--- src/rtl/flopoco_pkg.sv ---
// Shared definitions for FloPoCo-format float blocks: word geometry,
// exception encodings and the reduction controller's state type.
package flopoco_pkg;

    localparam int WE = 4;
    localparam int WF = 10;
    localparam int W  = WE + WF + 3;

    localparam logic [1:0] EXC_ZERO   = 2'b00;
    localparam logic [1:0] EXC_NORMAL = 2'b01;
    localparam logic [1:0] EXC_INF    = 2'b10;
    localparam logic [1:0] EXC_NAN    = 2'b11;

    localparam logic [W-1:0] CANON_NAN = {EXC_NAN, {(W-2){1'b0}}};

    typedef enum logic [1:0] {
        ST_EMPTY = 2'd0,
        ST_ACCUM = 2'd1,
        ST_HOLD  = 2'd2
    } state_e;

endpackage

--- src/rtl/fcmplt.sv ---
// Combinational strict less-than for FloPoCo floats; any NaN operand makes
// the pair unordered and forces XltY low.
module fcmplt
    import flopoco_pkg::*;
#(
    parameter int WE = 4,
    parameter int WF = 10
) (
    input  logic [WE+WF+2:0] X,
    input  logic [WE+WF+2:0] Y,
    output logic             XltY,
    output logic             unordered
);

    localparam int CW = WE + WF + 3;

    logic [1:0]       exc_x, exc_y;
    logic             sgn_x, sgn_y;
    logic [WE+WF+1:0] mag_x, mag_y;
    logic             both_zero;
    logic             lt;

    assign exc_x = X[CW-1:CW-2];
    assign exc_y = Y[CW-1:CW-2];
    assign sgn_x = X[CW-3];
    assign sgn_y = Y[CW-3];

    // Exception code in the top bits orders zero < normal < inf by magnitude;
    // payload bits of zero/inf are ignored.
    assign mag_x = {exc_x, (exc_x == EXC_NORMAL) ? X[WE+WF-1:0] : {(WE+WF){1'b0}}};
    assign mag_y = {exc_y, (exc_y == EXC_NORMAL) ? Y[WE+WF-1:0] : {(WE+WF){1'b0}}};
    assign both_zero = (exc_x == EXC_ZERO) && (exc_y == EXC_ZERO);

    always_comb begin
        lt = 1'b0;
        unique case ({sgn_x, sgn_y})
            2'b00: lt = mag_x < mag_y;
            2'b11: lt = mag_x > mag_y;
            2'b10: lt = !both_zero;
            2'b01: lt = 1'b0;
            default: lt = 1'b0;
        endcase
    end

    assign unordered = (exc_x == EXC_NAN) || (exc_y == EXC_NAN);
    assign XltY      = lt && !unordered;

endmodule

--- src/rtl/fmax_reduce.sv ---
// Streaming max/argmax reduction over FloPoCo floats. One operand per cycle;
// the result {max, idx, nan, ovf} is held after the element marked in_last.
module fmax_reduce
    import flopoco_pkg::*;
#(
    parameter int WE   = 4,
    parameter int WF   = 10,
    parameter int IDXW = 8
) (
    input  logic                clk,
    input  logic                rst,
    input  logic                in_valid,
    output logic                in_ready,
    input  logic [WE+WF+2:0]    in_data,
    input  logic                in_last,
    output logic                out_valid,
    input  logic                out_ready,
    output logic [WE+WF+2:0]    out_max,
    output logic [IDXW-1:0]     out_idx,
    output logic                out_nan,
    output logic                out_ovf
);

    localparam int RW = WE + WF + 3;
    localparam logic [RW-1:0] NAN_WORD = {EXC_NAN, {(RW-2){1'b0}}};

    // Handshake: a transfer happens on a rising edge where valid && ready;
    // in_ready depends only on state and rst, out_valid only on state.
    state_e          state_q, state_d;
    logic [RW-1:0]   max_q, max_d;
    logic [IDXW-1:0] idx_q, idx_d;
    logic [IDXW-1:0] cnt_q, cnt_d;
    logic            nan_q, nan_d;
    logic            ovf_q, ovf_d;
    logic [RW-1:0]   out_max_q, out_max_d;
    logic [IDXW-1:0] out_idx_q, out_idx_d;
    logic            out_nan_q, out_nan_d;
    logic            out_ovf_q, out_ovf_d;

    logic accept, x_nan, have_num, cmp_lt, cmp_unord, update;

    fcmplt #(.WE(WE), .WF(WF)) u_cmp (
        .X         (max_q),
        .Y         (in_data),
        .XltY      (cmp_lt),
        .unordered (cmp_unord)
    );

    assign in_ready  = (state_q != ST_HOLD) && !rst;
    assign out_valid = (state_q == ST_HOLD);
    assign accept    = in_valid && in_ready;
    assign x_nan     = (in_data[RW-1:RW-2] == EXC_NAN);
    assign have_num  = (state_q == ST_ACCUM);
    // The held max is never NaN, so unordered only repeats the local NaN test.
    assign update    = !x_nan && !cmp_unord && (!have_num || cmp_lt);

    always_comb begin
        state_d   = state_q;
        max_d     = max_q;
        idx_d     = idx_q;
        cnt_d     = cnt_q;
        nan_d     = nan_q;
        ovf_d     = ovf_q;
        out_max_d = out_max_q;
        out_idx_d = out_idx_q;
        out_nan_d = out_nan_q;
        out_ovf_d = out_ovf_q;
        unique case (state_q)
            ST_EMPTY, ST_ACCUM: begin
                if (accept) begin
                    cnt_d = cnt_q + 1'b1;
                    nan_d = nan_q | x_nan;
                    if (cnt_q == {IDXW{1'b1}}) ovf_d = 1'b1;
                    if (update) begin
                        max_d   = in_data;
                        idx_d   = cnt_q;
                        state_d = ST_ACCUM;
                    end
                    if (in_last) begin
                        out_max_d = update ? in_data : (have_num ? max_q : NAN_WORD);
                        out_idx_d = update ? cnt_q : (have_num ? idx_q : {IDXW{1'b0}});
                        out_nan_d = nan_q | x_nan;
                        out_ovf_d = ovf_q;
                        cnt_d     = '0;
                        nan_d     = 1'b0;
                        ovf_d     = 1'b0;
                        max_d     = '0;
                        idx_d     = '0;
                        state_d   = ST_HOLD;
                    end
                end
            end
            ST_HOLD: begin
                if (out_ready) state_d = ST_EMPTY;
            end
            default: state_d = ST_EMPTY;
        endcase
    end

    always_ff @(posedge clk) begin
        if (rst) begin
            state_q   <= ST_EMPTY;
            max_q     <= '0;
            idx_q     <= '0;
            cnt_q     <= '0;
            nan_q     <= 1'b0;
            ovf_q     <= 1'b0;
            out_max_q <= '0;
            out_idx_q <= '0;
            out_nan_q <= 1'b0;
            out_ovf_q <= 1'b0;
        end else begin
            state_q   <= state_d;
            max_q     <= max_d;
            idx_q     <= idx_d;
            cnt_q     <= cnt_d;
            nan_q     <= nan_d;
            ovf_q     <= ovf_d;
            out_max_q <= out_max_d;
            out_idx_q <= out_idx_d;
            out_nan_q <= out_nan_d;
            out_ovf_q <= out_ovf_d;
        end
    end

    assign out_max = out_max_q;
    assign out_idx = out_idx_q;
    assign out_nan = out_nan_q;
    assign out_ovf = out_ovf_q;

endmodule
--- config.mk ---
export PLATFORM = ihp-sg13g2
export DESIGN_NAME = fmax_reduce
export DESIGN_NICKNAME = d
export VERILOG_FILES = /design/src/rtl/flopoco_pkg.sv /design/src/rtl/fcmplt.sv /design/src/rtl/fmax_reduce.sv
export SDC_FILE = /design/constraint.sdc
export NUM_CORES = 1
export LEC_CHECK = 0
export ABC_AREA = 1
export BUFFER_PORTS_ARGS = -buffer_cell sg13g2_buf_2
export CAP_MARGIN = 40
export CORE_ASPECT_RATIO = 1.5
export CORE_UTILIZATION = 46
export CTS_CLUSTER_DIAMETER = 120
export DETAILED_ROUTE_END_ITERATION = 6
export GPL_TIMING_DRIVEN = 0
export PLACE_DENSITY = 0.66
export SETUP_SLACK_MARGIN = 0.5
export SLEW_MARGIN = 20
export SYNTH_ARGS = -nofsm -noshare
export SYNTH_HDL_FRONTEND = slang
export SYNTH_SLANG_ARGS = --single-unit
--- constraint.sdc ---
create_clock -name clk -period 2.54 [get_ports clk]
set_input_delay 0.635 -clock clk [delete_from_list [all_inputs] [get_ports clk]]
set_output_delay 0.635 -clock clk [all_outputs]
set_load 0.05 [all_outputs]
==> results of run 1 <==
synth_stat cells:
master	instances	area, um2
sg13g2_buf_4	2	29.03
sg13g2_inv_4	2	21.77
sg13g2_nor2_1	43	312.1
sg13g2_nor2b_1	5	45.36
sg13g2_buf_2	3	27.22
sg13g2_a221oi_1	1	14.52
sg13g2_xor2_1	2	29.03
sg13g2_or2_1	1	9.072
sg13g2_inv_2	1	7.258
sg13g2_inv_1	54	293.9
sg13g2_nand4_1	2	21.77
sg13g2_and2_1	3	27.22
sg13g2_o21ai_1	36	326.6
sg13g2_nand2_2	27	293.9
sg13g2_nor3_2	1	16.33
sg13g2_a22oi_1	4	43.39
sg13g2_nand3_1	49	444.5
sg13g2_a21oi_2	9	130.6
sg13g2_nor3_1	5	45.36
sg13g2_tiehi	1	7.258
sg13g2_nand2_1	122	885.4
sg13g2_nor2_2	13	141.5
sg13g2_dfrbpq_1	64	3135
sg13g2_nand3b_1	1	12.70
sg13g2_a21oi_1	24	217.7
sg13g2_nand2b_1	16	145.2
sg13g2_xnor2_1	1	14.52
sg13g2_buf_8	7	165.1
sg13g2_nor4_1	1	10.89
sg13g2_buf_1	14	101.6
layer usage:
layer	global-route usage (%)	part of all wire, %	vias to the layer above
Metal5	0	0	-
Metal4	0.2751	7.4	0
Metal3	12.43	37	143
Metal2	24.54	55	1628
Metal1	-	-	1982
timing repair:
action                                 CTS  global route
gates resized for setup                 47            48
setup buffers                           20            10
pin swaps                               14            34
setup endpoints to repair               50            56
endpoints found under the hold margin    0             0
sequential cells by signal, summed over array words and instances (netlist names):
name / count
max_q: 17
out_max: 17
cnt_q: 8
idx_q: 8
out_idx: 8
state_q: 2
nan_q: 1
out_nan: 1
out_ovf: 1
ovf_q: 1
layout by cell type, fill, tap and decap left out, drive strengths merged:
cell type	instances
nor4	1
a221oi	1
xor2	2
tiehi	64
nand4	2
nand2	149
nor2b	5
nand3b	1
inv	57
nor3	6
a22oi	4
or2	1
a21oi	33
dfrbpq	64
xnor2	1
nand2b	16
and2	3
nor2	56
nand3	49
buf	144
o21ai	36
final cells by class:
cell class / instances / area share [%]
Clock buffer: 17 / 7.720
Tie cell: 64 / 4.785
Sequential cell: 64 / 32.30
Multi-Input combinational cell: 366 / 34.52
Buffer: 26 / 4.262
Timing Repair Buffer: 101 / 12.95
Inverter: 57 / 3.458
through the flow:
| stage | TNS [ps] | cell area (um2) | setup slack [ps] | hold slack (ps) | utilization, % |
|---|---|---|---|---|---|
| CTS | 0 | 9397 | 475.4 | 289.4 | 63.84 |
| floorplan | 0 | 7488 | 446.5 | 265.3 | - |
| global route | 0 | 9707 | 279.7 | 300.4 | 65.95 |
| detailed placement | -11290 | 8090 | -422.0 | 282.2 | 54.97 |
| finish | 0 | 9707 | 402.6 | 283.2 | 65.95 |
| global placement | 0 | 7923 | 114.1 | 277.5 | 53.83 |
cell families after synthesis:
kind of cell | synth area share, %
DFF | 44.94
AOI/OAI and AO/OA | 10.51
other | 0.1040
xor gates and xnor gates | 0.6242
and+or+nand+nor | 34.57
buffers and inverters | 9.259
path summary, 6_finish.rpt:
| kind | endpoint | slack, ps | cells after the start | from |
|---|---|---|---|---|
| max | idx_q[1]$_SDFFE_PP0P_ | 400 | 24 | in_data[15] |
| min | idx_q[4]$_SDFFE_PP0P_ | 280 | 2 | idx_q[4]$_SDFFE_PP0P_ |
| max reg2reg | idx_q[1]$_SDFFE_PP0P_ | 430 | 23 | max_q[16]$_SDFFE_PP0P_ |
| min reg2reg | idx_q[4]$_SDFFE_PP0P_ | 280 | 2 | idx_q[4]$_SDFFE_PP0P_ |
critical path: stages:
cell	delay [ps]
sg13g2_buf_16	60
sg13g2_inv_8	20
sg13g2_nor2_2	60
sg13g2_buf_8	90
sg13g2_nand2_2	50
sg13g2_nand2_2	40
sg13g2_o21ai_1	80
sg13g2_nor2_2	80
sg13g2_nand2_2	70
sg13g2_nor3_2	110
sg13g2_nand2_2	80
sg13g2_nand2_2	50
sg13g2_nand2_2	50
sg13g2_nand2_2	30
sg13g2_nand2_2	50
sg13g2_nand2_2	50
sg13g2_nand3_1	90
sg13g2_buf_4	110
sg13g2_nor2_2	130
sg13g2_buf_1	100
sg13g2_buf_1	70
sg13g2_buf_2	70
sg13g2_nand2_2	50
sg13g2_a21oi_2	60
power by group:
group	switching, mW	internal, mW	total, mW
Clock	0.357	0.940	1.30
Combinational	0.208	0.146	0.353
Sequential	0.0123	1.41	1.42
Total	0.577	2.50	3.08
==> flow_results.org, run 1 <==
** Final layout
- Total inserted antenna cells :: 0
- From synthesis to final layout, the design area changed by 39.14%.
- Sequential cell area :: roughly 3100 um2
- Final instance count without filler cells :: roughly 700
- The final layout contains approximately 720 nets.
- Fill cells in the final layout number 770.
- Footprint of the multi-input gates :: around 3400 um2
- Proportion of layout cells with a drive suffix above 1 :: about 28%

** Yosys
- In the synthesized netlist, the number of instances is 514.
- Summed instance area of the synthesized netlist :: 6976 um2
- For this run, the register share of the synthesized area comes to around 45%.
- Flop and latch count out of synthesis :: 64
- Syn avg cell area :: about 14 um2
- For this run, the number of Yosys warnings is 1.
- The synthesized netlist contains 30 unique library cells.

** Floorplan
- The initialized floorplan defines 39 standard-cell rows.
- I/O pin count :: just over 50
- For this floorplan the total number of well-tap instances is 0.
- The floorplan step set the die width to 135.6 um.
- The die is 185.8 um tall.
- The floorplan step defined a die boundary enclosing 25190 um2.
- Initial core utilization :: a little under half
- The core region is between 10000 and 15000 um2.

** Clock tree
- The cell sitting at the root of the clock tree is a sg13g2_buf_8.
- Buffers inserted to repair hold after CTS numbered 0.
- Clock insertion delay at the later pin of the skew report :: about 290 ps
- CTS Sinks :: 64
- The clock passes through at most 2 buffers.
- Number of buffers inserted during clock tree synthesis :: 17
- CTS built an H-tree with a depth of 4.
- Clock tree from TritonCTS :: built
- Clock-pin slew was measured on the worst setup and hold paths at 30 ps.

** Global routing
- GRT Resource Usage Total :: roughly 9%
- Global routing finished with a remaining overflow of 0.
- Initial antenna violation count :: 0
- Vias in the first global route :: 3749
- Entering global routing, the biggest net connects 17 pins.
- The first global-routing pass estimated 24.42 mm of wire.

** Min path
- The min-delay analysis places its worst path in the category reg -> reg.

** Timing
- Highest achievable clock rate :: roughly 470 MHz
- Setup repair after global routing could not meet its margin everywhere.
- At the pin with the least slew margin, the transition time is about 340 ps.
- Final number of setup-violating endpoints :: 0
- In this run the tightest slew margin relative to its limit is a little under nine tenths.
- For the final database, setup skew stands at about 6.5 ps.
- Number of max-fanout violations in the final report :: 1
- Final-report max-slew violation count :: 0
- Hold Vio Cnt, Final :: 0
- Minimum clock period after layout :: about 2100 ps
- After layout, the worst path uses roughly 84% of the clock period.

** Detailed routing
- The routed layout has around 3.8k vias.
- Via-per-instance ratio :: between 5 and 6
- In the final routing, the length of wire on Metal2 measures slightly below 9 mm.
- Final wirelength :: between 15 and 20 mm
- Wire length on Metal4 :: ~1.2 mm
- The pre-antenna-repair detailed-routing pass consisted of 4 iterations.
- For this block, the initial DRC count from the detailed router was between 200 and 250.
- Remaining number of nets flagged by the antenna check after routing :: 0
- Total length of routed Metal3 wires :: ~6 mm
- Routed length per instance :: roughly 23 um
- For this run, design rule violations remaining after detail routing come to 0.

** Run status
- Violations in the final reports :: fanout limit
- Outcome :: finished, violations left

** Setup path
- For the worst setup path, the data arrival time is between 2000 and 2500 ps.
- Top fanout value on the critical path :: 6
- CP Class :: in -> reg
- Setup crit start kind :: input pin
- Worst Path Required :: 2700 ps
- Element type at the critical path end :: register

** Pwr
- Power comes to around 3.1 mW.
- In this run the static leakage power is 381.6 nW.
- The worst-case IR drop observed on VDD is 4.463 mV.
- Power per Cell Area :: between 300 and 400 nW/um2

** Placed design
- Detailed Place HPWL :: 12.18 mm
- Number of placed instances, taps included :: around 650
- During placement, the flow inserted port buffers numbering between 40 and 50.
- At the end of routability-driven placement, the weighted congestion stood at about 0.46.

** Run
- Max_cap viols :: 0
No activity file was read; power rests on OpenSTA's default activity.
==> run 2: changes to the inputs <==
--- a/config.mk
+++ b/config.mk
@@ -5,7 +5,7 @@
 export SDC_FILE = /design/constraint.sdc
 export NUM_CORES = 1
 export LEC_CHECK = 0
-export ABC_AREA = 1
+export ABC_AREA = 0
 export BUFFER_PORTS_ARGS = -buffer_cell sg13g2_buf_2
 export CAP_MARGIN = 40
 export CORE_ASPECT_RATIO = 1.5
@@ -13,7 +13,7 @@
 export CTS_CLUSTER_DIAMETER = 120
 export DETAILED_ROUTE_END_ITERATION = 6
 export GPL_TIMING_DRIVEN = 0
-export PLACE_DENSITY = 0.66
+export PLACE_DENSITY = 0.67
 export SETUP_SLACK_MARGIN = 0.5
 export SLEW_MARGIN = 20
 export SYNTH_ARGS = -nofsm -noshare
==> constraint.sdc (replaced) <==
create_clock -name clk -period 2.1 [get_ports clk]
set_input_delay 0.525 -clock clk [delete_from_list [all_inputs] [get_ports clk]]
set_output_delay 0.525 -clock clk [all_outputs]
set_load 0.05 [all_outputs]
==> flow_results.org, run 2 <==
** Run status
- Outcome :: finished, violations left
- The final reports fail on fanout limit, setup timing.

** Final layout
- Core utilization of the finished layout :: about 70%
- The library cell used most frequently in the layout, excluding fill and tap cells, is sg13g2_nand3_1.
- Most frequent cells in the layout :: 97 x sg13g2_nand3_1, 64 x sg13g2_dfrbpq_1, 64 x sg13g2_tiehi
- After the flow finishes, the layout carries non-filler instances totaling 646.
- The net count of the finished layout is 670.
- Total inserted antenna cells :: 0
- Design Area, Final :: around 9700 um2
- The area growth from synthesis to layout is 48.23%.
- Proportion of layout cells with a drive suffix above 1 :: between 10% and 20%

** Yosys
- Summed over its instances, the top area cell type makes up a little under half of the synthesized netlist area.
- Main combinational cell family by area after synthesis :: simple AND/OR/NAND/NOR gates
- Summed instance area of the synthesized netlist :: ~6600 um2
- The biggest area contributor in the post-synthesis netlist is sg13g2_dfrbpq_1.
- The most common cell in the synthesized netlist is sg13g2_nand3_1.
- After synthesis, flip-flops and latches occupy between 40% and 50% of the total area.
- Warnings, synthesis :: 1
- The synthesized design contains 64 register bits.
- In the post-synthesis netlist, the biggest area contributors are sg13g2_dfrbpq_1 48%, sg13g2_nand3_1 13%, sg13g2_nand2b_1 5.1%, sg13g2_o21ai_1 5.1%, sg13g2_nand2_1 4.4%.
- After Yosys synthesis, and, or, nand and nor cells account for around 33% of the synthesized area.
- Cell count after synthesis :: about 440
- A synthesized cell averages about 15 um2.
- Measured against the total synthesized area, the mux share comes to 0%.
- Compound-gate portion of the synthesized area :: 11.82%
- Xor-xnor portion of the synthesized cell area :: 1.107%
- Cell types with the highest counts after synthesis :: 97 x sg13g2_nand3_1, 64 x sg13g2_dfrbpq_1, 40 x sg13g2_nand2_1
- In the synthesized netlist the dominant register cell turns out to be sg13g2_dfrbpq_1.
- Distinct cell type count after synthesis :: 29

** Global routing
- First-pass GRT wire length :: 25.09 mm
- The number of global-route vias before repair was approximately 3.7k.
- GRT overflow :: 0
- The number of antenna violations at the first check in global routing came to 0.
- Across every metal layer, demand over resource in global routing totals about a tenth.
- Entering global routing, the biggest net connects 17 pins.

** Clock tree
- Number of buffers inserted during clock tree synthesis :: 17
- CTS root buf :: sg13g2_buf_8
- TritonCTS built the clock tree.
- Clock tree synthesis found a total of 64 sinks.
- Hold-fix buffers, CTS :: 0
- H-tree Lvls :: 4
- Post-CTS clock slew at the launch and capture registers of the worst setup and hold paths :: around 30 ps
- The later pin in the worst-skew pair is clocked with a latency of 300 ps.
- Buffer levels on the longest clock path :: 2

** Placed design
- Port buffering added 49 buffers.
- Minimum setup slack after placement :: -919.0 ps
- Placer Congestion :: roughly 0.51
- Placed instance area :: about 7700 um2
- Summed over all nets, the half-perimeter wirelength after detailed placement is approximately 12 mm.
- Once placement completed, the tool counted placed cells totaling roughly 580.

** Timing
- Between clock sinks in the finished design, the worst skew comes to 8.556 ps.
- Final-report max-slew violation count :: 0
- Measured against its own limit, the worst slew margin works out to between 70% and 80%.
- On the final layout, the worst hold slack is 286.6 ps.
- Final number of setup-violating endpoints :: 45
- Static timing analysis puts the maximum clock frequency at between 400 and 500 MHz.
- Final worst-path setup slack :: -192.3 ps
- Hold Vio Cnt, Final :: 0
- Post-Route Setup TNS :: -4431 ps
- Counting I/O delays and the setup requirement, the final critical path takes roughly 2300 ps.
- Least-Margin Pin Slew :: 512.7 ps
- Unrepaired setup endpoints after global routing :: true
- Final critical-path share of the clock period :: 109.2%
- The number of max-fanout violations in the final report was 1.

** Floorplan
- Taps Inserted :: 0
- The floorplan step defined a die boundary enclosing between 20000 and 25000 um2.
- Initial core utilization :: between 40 and 50%
- Pin placement for this block handled 51 I/O pins.
- The region available for standard cell placement spans about 14000 um2.
- Placement row count :: 38
- From left edge to right edge, the die measures between 100 and 150 um.
- Die Height :: 181.2 um

** Setup path
- For flop-to-flop paths, the worst setup slack is -120 ps.
- In this run the critical register-to-register path is captured at out_max[16]$_SDFFE_PP0P_.
- Launch instance of the worst register-to-register path :: max_q[15]$_SDFFE_PP0P_
- In this run the worst path has a maximum fanout of 8.
- Data on the critical path arrives at its endpoint at between 2000 and 2500 ps.
- For the worst setup path, the data required time is about 2300 ps.
- CP Class :: in -> reg
- Setup crit start kind :: input pin
- Counting cells, the worst reg-to-reg path comes to 21.
- Element type at the critical path end :: register

** Pwr
- Leakage :: approximately 350 nW
- Worst VDD drop :: around 5.5 mV
- Power per Cell Area :: ~390 nW/um2
- After layout, the design draws a total of 3.752 mW.

** Detailed routing
- Remaining number of nets flagged by the antenna check after routing :: 0
- The detailed router put a total of 9.285 mm of wire on Metal2.
- Wire length on Metal4 :: between 1 and 1.5 mm
- In the routed design, unresolved DRC markers number 0.
- In the routed layout, each cell is associated on average with a via count of about 6.1.
- For this block, the via count after detailed routing is about 3.9k.
- After detailed routing, the total wire length is approximately 17 mm.
- For this run, the detailed router's first-pass iteration total came to 4.
- Number of DRC violations after detailed-routing iteration 0 :: roughly 310
- Routed length per instance :: roughly 27 um
- Total length of routed Metal3 wires :: around 6.4 mm

** Min path
- The worst hold path was traced through 2 stages.
- Start point of the worst min-delay path :: nan_q$_SDFFE_PP0P_
- Min-delay worst type :: reg -> reg
- For hold timing, the worst endpoint is nan_q$_SDFFE_PP0P_.

** Run
- The tool flagged a number of max-cap violations equal to 0.
run 2: power by group:
group / total (mW) / internal, mW / switching (mW)
Clock: 1.58 / 1.14 / 0.443
Combinational: 0.464 / 0.237 / 0.227
Sequential: 1.71 / 1.69 / 0.0144
Total: 3.75 / 3.07 / 0.684
run 2: cell type report:
cell class | instances | area, um2
timing repair buffer | 128 | 1686
sequential | 64 | 3135
tie | 64 | 464.5
inverter | 14 | 76.20
fill | 636 | 4213
multi-input combinational | 328 | 3070
clock buffer | 17 | 749.3
buffer | 31 | 533.4
run 2: what timing repair did:
action	CTS	global route
setup buffers	31	20
endpoints found under the setup margin	51	53
pin swaps	15	43
gates resized for setup	59	49
run 2: worst max-delay path, cell delays in order:
cell and delay [ps]:
sg13g2_buf_2 70, sg13g2_buf_1 100, sg13g2_buf_4 110, sg13g2_nand3b_1 110, sg13g2_a22oi_1 150, sg13g2_nor2b_2 140, sg13g2_o21ai_1 80, sg13g2_a22oi_1 100
sg13g2_nand2b_2 120, sg13g2_buf_1 80, sg13g2_buf_1 80, sg13g2_buf_1 80, sg13g2_buf_1 80, sg13g2_buf_1 70, sg13g2_buf_1 70, sg13g2_buf_1 70
sg13g2_buf_1 80, sg13g2_buf_1 70, sg13g2_nand2_1 50, sg13g2_nand2_1 60, sg13g2_a21oi_1 80, sg13g2_nor3_1 100
run 2: cell families (layout without fill, tap and decap cells):
family          after synthesis  count (layout)
compound gates               78              78
xor+xnor                      5               5
buf+inv                      45             190
flops                        64              64
other cells                   1              64
simple gates                245             245
run 2: metal layers:
metal	global-route usage, %	vias to the layer above	part of all wire [%]
Metal4	0.4242	9	8.4
Metal3	13.40	193	37
Metal1	-	1937	-
Metal5	0	-	0.37
Metal2	25.95	1774	54
run 2: how the worst max path moves through the flow:
stage | from | to | slack [ps] | cells after the start
detailed placement | in_data[15] | max_q[16]$_SDFFE_PP0P_ | -920 | 17
floorplan | in_data[15] | idx_q[4]$_SDFFE_PP0P_ | -8 | 14
global placement | in_data[15] | idx_q[7]$_SDFFE_PP0P_ | -440 | 14
finish | in_data[16] | out_max[16]$_SDFFE_PP0P_ | -190 | 22
global route | max_q[16]$_SDFFE_PP0P_ | out_max[16]$_SDFFE_PP0P_ | -280 | 21
CTS | in_data[15] | out_max[15]$_SDFFE_PP0P_ | -20 | 18
==> run 3: changes to the inputs <==
--- a/config.mk
+++ b/config.mk
@@ -15,6 +15,7 @@
 export GPL_TIMING_DRIVEN = 0
 export PLACE_DENSITY = 0.67
 export SETUP_SLACK_MARGIN = 0.5
+export SKIP_LAST_GASP = 1
 export SLEW_MARGIN = 20
 export SYNTH_ARGS = -nofsm -noshare
 export SYNTH_HDL_FRONTEND = slang
==> flow_results.org, run 3 (synthesis results as in run 2) <==
** Floorplan
- Taps Inserted :: 0
- The core region is ~14000 um2.
- Once the floorplan was initialized, standard cells occupied 47.06% of the core.
- Placement row count :: 38
- The die is approximately 180 um tall.
- Floorplan die area :: roughly 24000 um2
- Die extent in x :: ~130 um
- 51 I/O pins were placed.

** Final layout
- Most frequent cells in the layout :: 97 x sg13g2_nand3_1, 64 x sg13g2_dfrbpq_1, 64 x sg13g2_tiehi
- The number of antenna diodes in the final layout is 0.
- Final net count :: between 600 and 700
- Relative to the synthesized area, the layout overhead comes to 47.34%.
- The library cell used most frequently in the layout, excluding fill and tap cells, is sg13g2_nand3_1.
- Proportion of layout cells with a drive suffix above 1 :: between 10% and 20%

** Pwr
- Power per Cell Area :: about 390 nW/um2
- Total power after layout :: around 3.7 mW
- Across the VDD grid, the largest voltage drop is approximately 5.3 mV.
- Leakage :: about 350 nW

** Global routing
- The number of global-route vias before repair was approximately 3.7k.
- Pin count of the biggest net entering global routing :: 17
- First-pass GRT wire length :: 25.09 mm
- Initial antenna violation count :: 0
- After global routing the overflow that remains totals 0.
- GRT Resource Usage Total :: under 10%

** Detailed routing
- Dividing the detail-routed wire length by the instance count gives roughly 27 um.
- After detailed routing, the total wire length is ~17 mm.
- Vias after detailed routing :: just under 4k
- For this run, the detailed router's first-pass iteration total came to 4.
- The count of nets left with antenna violations once routing finished came out at 0.
- The first routing iteration left roughly 320 violations.
- Summed over all nets, wire length on Metal4 after detailed routing comes to 1.747 mm.
- After detailed routing, the number of vias per cell comes to between 6 and 7.
- Total length of routed Metal3 wires :: 6.339 mm
- The detailed router put a total of ~9 mm of wire on Metal2.
- Number of design rule violations left after detail routing :: 0

** Clock tree
- Clock tree from TritonCTS :: built
- The H-tree was split into 4 levels.
- The later pin in the worst-skew pair is clocked with a latency of 300 ps.
- Clock-pin slew was measured on the worst setup and hold paths at 30 ps.
- Hold-fix buffers, CTS :: 0
- Number of buffers inserted during clock tree synthesis :: 17
- Buffer levels on the longest clock path :: 2
- The clock drives 64 sinks.
- Clock tree synthesis selected as its root buffer the cell sg13g2_buf_8.

** Setup path
- The number of cells on the worst reg-to-reg path is 17.
- Register-to-register setup slack :: -90 ps
- CP bufs+invs :: 9
- Capturing point of the worst reg2reg path :: idx_q[4]$_SDFFE_PP0P_
- Delay of the slowest cell on the worst path :: between 100 and 150 ps
- Counting buffers and inverters, the worst setup path is 18 cells deep.
- STA classifies the critical path startpoint as an input pin.
- STA classifies the critical path endpoint as a register.
- Arrival time at the worst endpoint :: roughly 2400 ps
- Top fanout value on the critical path :: 8
- The startpoint identified for the worst register-to-register timing path is max_q[16]$_SDFFE_PP0P_.
- The slowest stage of the critical path belongs to the cell sg13g2_buf_4.
- The critical path in this run is classified as in -> reg.
- Traced cell by cell, the critical path runs through buf_2 -> buf_1 -> buf_4 -> xnor2_1 -> nand4_1 -> buf_2 -> nor3_1 -> a221oi_1 -> and2_1 -> a21o_1 -> buf_2 -> a21o_1 -> buf_8 -> o21ai_1 -> buf_4 -> buf_8 -> buf_1 -> o21ai_1.
- STA puts the critical path data required time at between 2000 and 2500 ps.
- Grouping stages by cell kind, the critical path spends the most delay in buffers and inverters.
- In this design, the critical path's most frequently occurring cell is sg13g2_buf_2.

** Placed design
- Port buffering added roughly 50 buffers.
- Prior to clock tree synthesis, the placed netlist has a worst setup slack of -919.0 ps.
- Detailed placement finished with a half-perimeter wire length of around 12 mm.
- Routability-driven placement finished with a final weighted congestion of just over 0.5.

** Timing
- Unrepaired setup endpoints after global routing :: true
- Hold is met by around 290 ps.
- Final critical-path share of the clock period :: 106.8%
- After layout, the worst setup slack is -143.2 ps.
- Minimum clock period after layout :: approximately 2200 ps
- Post-Route Setup TNS :: -3958 ps
- The count of final max-slew check failures came to 0.
- Number of max-fanout violations in the final report :: 1
- Hold Vio Cnt, Final :: 0
- Final Skew :: 7.740 ps
- Least-Margin Pin Slew :: just over 500 ps
- Derived from the worst setup path, the maximum achievable clock frequency is ~450 MHz.
- Setup violations remaining at the end of the flow were counted as 43.
- In this run the tightest slew margin relative to its limit is approximately 80%.

** Min path
- Min-delay worst type :: reg -> reg
- Start point of the worst min-delay path :: nan_q$_SDFFE_PP0P_
- Hold depth :: 2
- The path with the worst hold slack has its endpoint at nan_q$_SDFFE_PP0P_.

** Run status
- The checks that failed: fanout limit, setup timing.
- The flow ran to the end, but the final reports show violations.

** Run
- Max_cap viols :: 0
## run 3: changes by cell type in the layout (fill, tap and decap cells not counted)
cell           delta
sg13g2_buf_2      +2
sg13g2_buf_1      -1
sg13g2_buf_16     -1
sg13g2_buf_8      -1
## run 3: worst max path at each step
stage,start,endpoint,slack [ps]
2_1_floorplan,in_data[15],idx_q[4]$_SDFFE_PP0P_,-8
3_3_place_gp,in_data[15],idx_q[7]$_SDFFE_PP0P_,-440
3_5_place_dp,in_data[15],max_q[16]$_SDFFE_PP0P_,-920
4_1_cts,in_data[15],out_max[15]$_SDFFE_PP0P_,-20
5_1_grt,max_q[16]$_SDFFE_PP0P_,out_max[15]$_SDFFE_PP0P_,-250
6_report,in_data[16],idx_q[4]$_SDFFE_PP0P_,-140
## run 3: worst min-delay path: stages (launching register included)
cell,delay (ps)
sg13g2_dfrbpq_1,170
sg13g2_a21oi_1,40
sg13g2_nor2_1,30
## run 3: per-stage QoR
step / std cells / utilization (%) / cell area, um2
global route: 645 / 69.33 / 9656
floorplan: 501 / - / 7029
detailed placement: 578 / 55.12 / 7677
global placement: 550 / 53.66 / 7474
CTS: 626 / 64.47 / 8979
finish: 645 / 69.33 / 9656
## run 3: final cells by class
class,count,area (um2)
fill,641,4271
buffer,31,533.4
timing repair buffer,127,1628
tie,64,464.5
inverter,14,76.20
clock buffer,17,749.3
multi-input combinational,328,3070
sequential,64,3135
## run 3: layer usage
metal   part of all wire [%]  global-route usage (%)  up-vias
Metal1                     -                       -     1935
Metal2                    53                   25.95     1733
Metal3                    37                   13.40      229
Metal4                    10                  0.4242        6
Metal5                  0.29                       0        -
## run 3: repair_timing
action                                  in CTS  in global routing
pin swaps                                   15                 48
gates resized for setup                     58                 47
setup buffers                               31                 19
endpoints found under the setup margin      51                 53
## run 3: power breakdown
group	switching (mW)	internal, mW	total (mW)
sequential	0.0144	1.69	1.71
combinational	0.226	0.229	0.455
clock	0.437	1.14	1.57
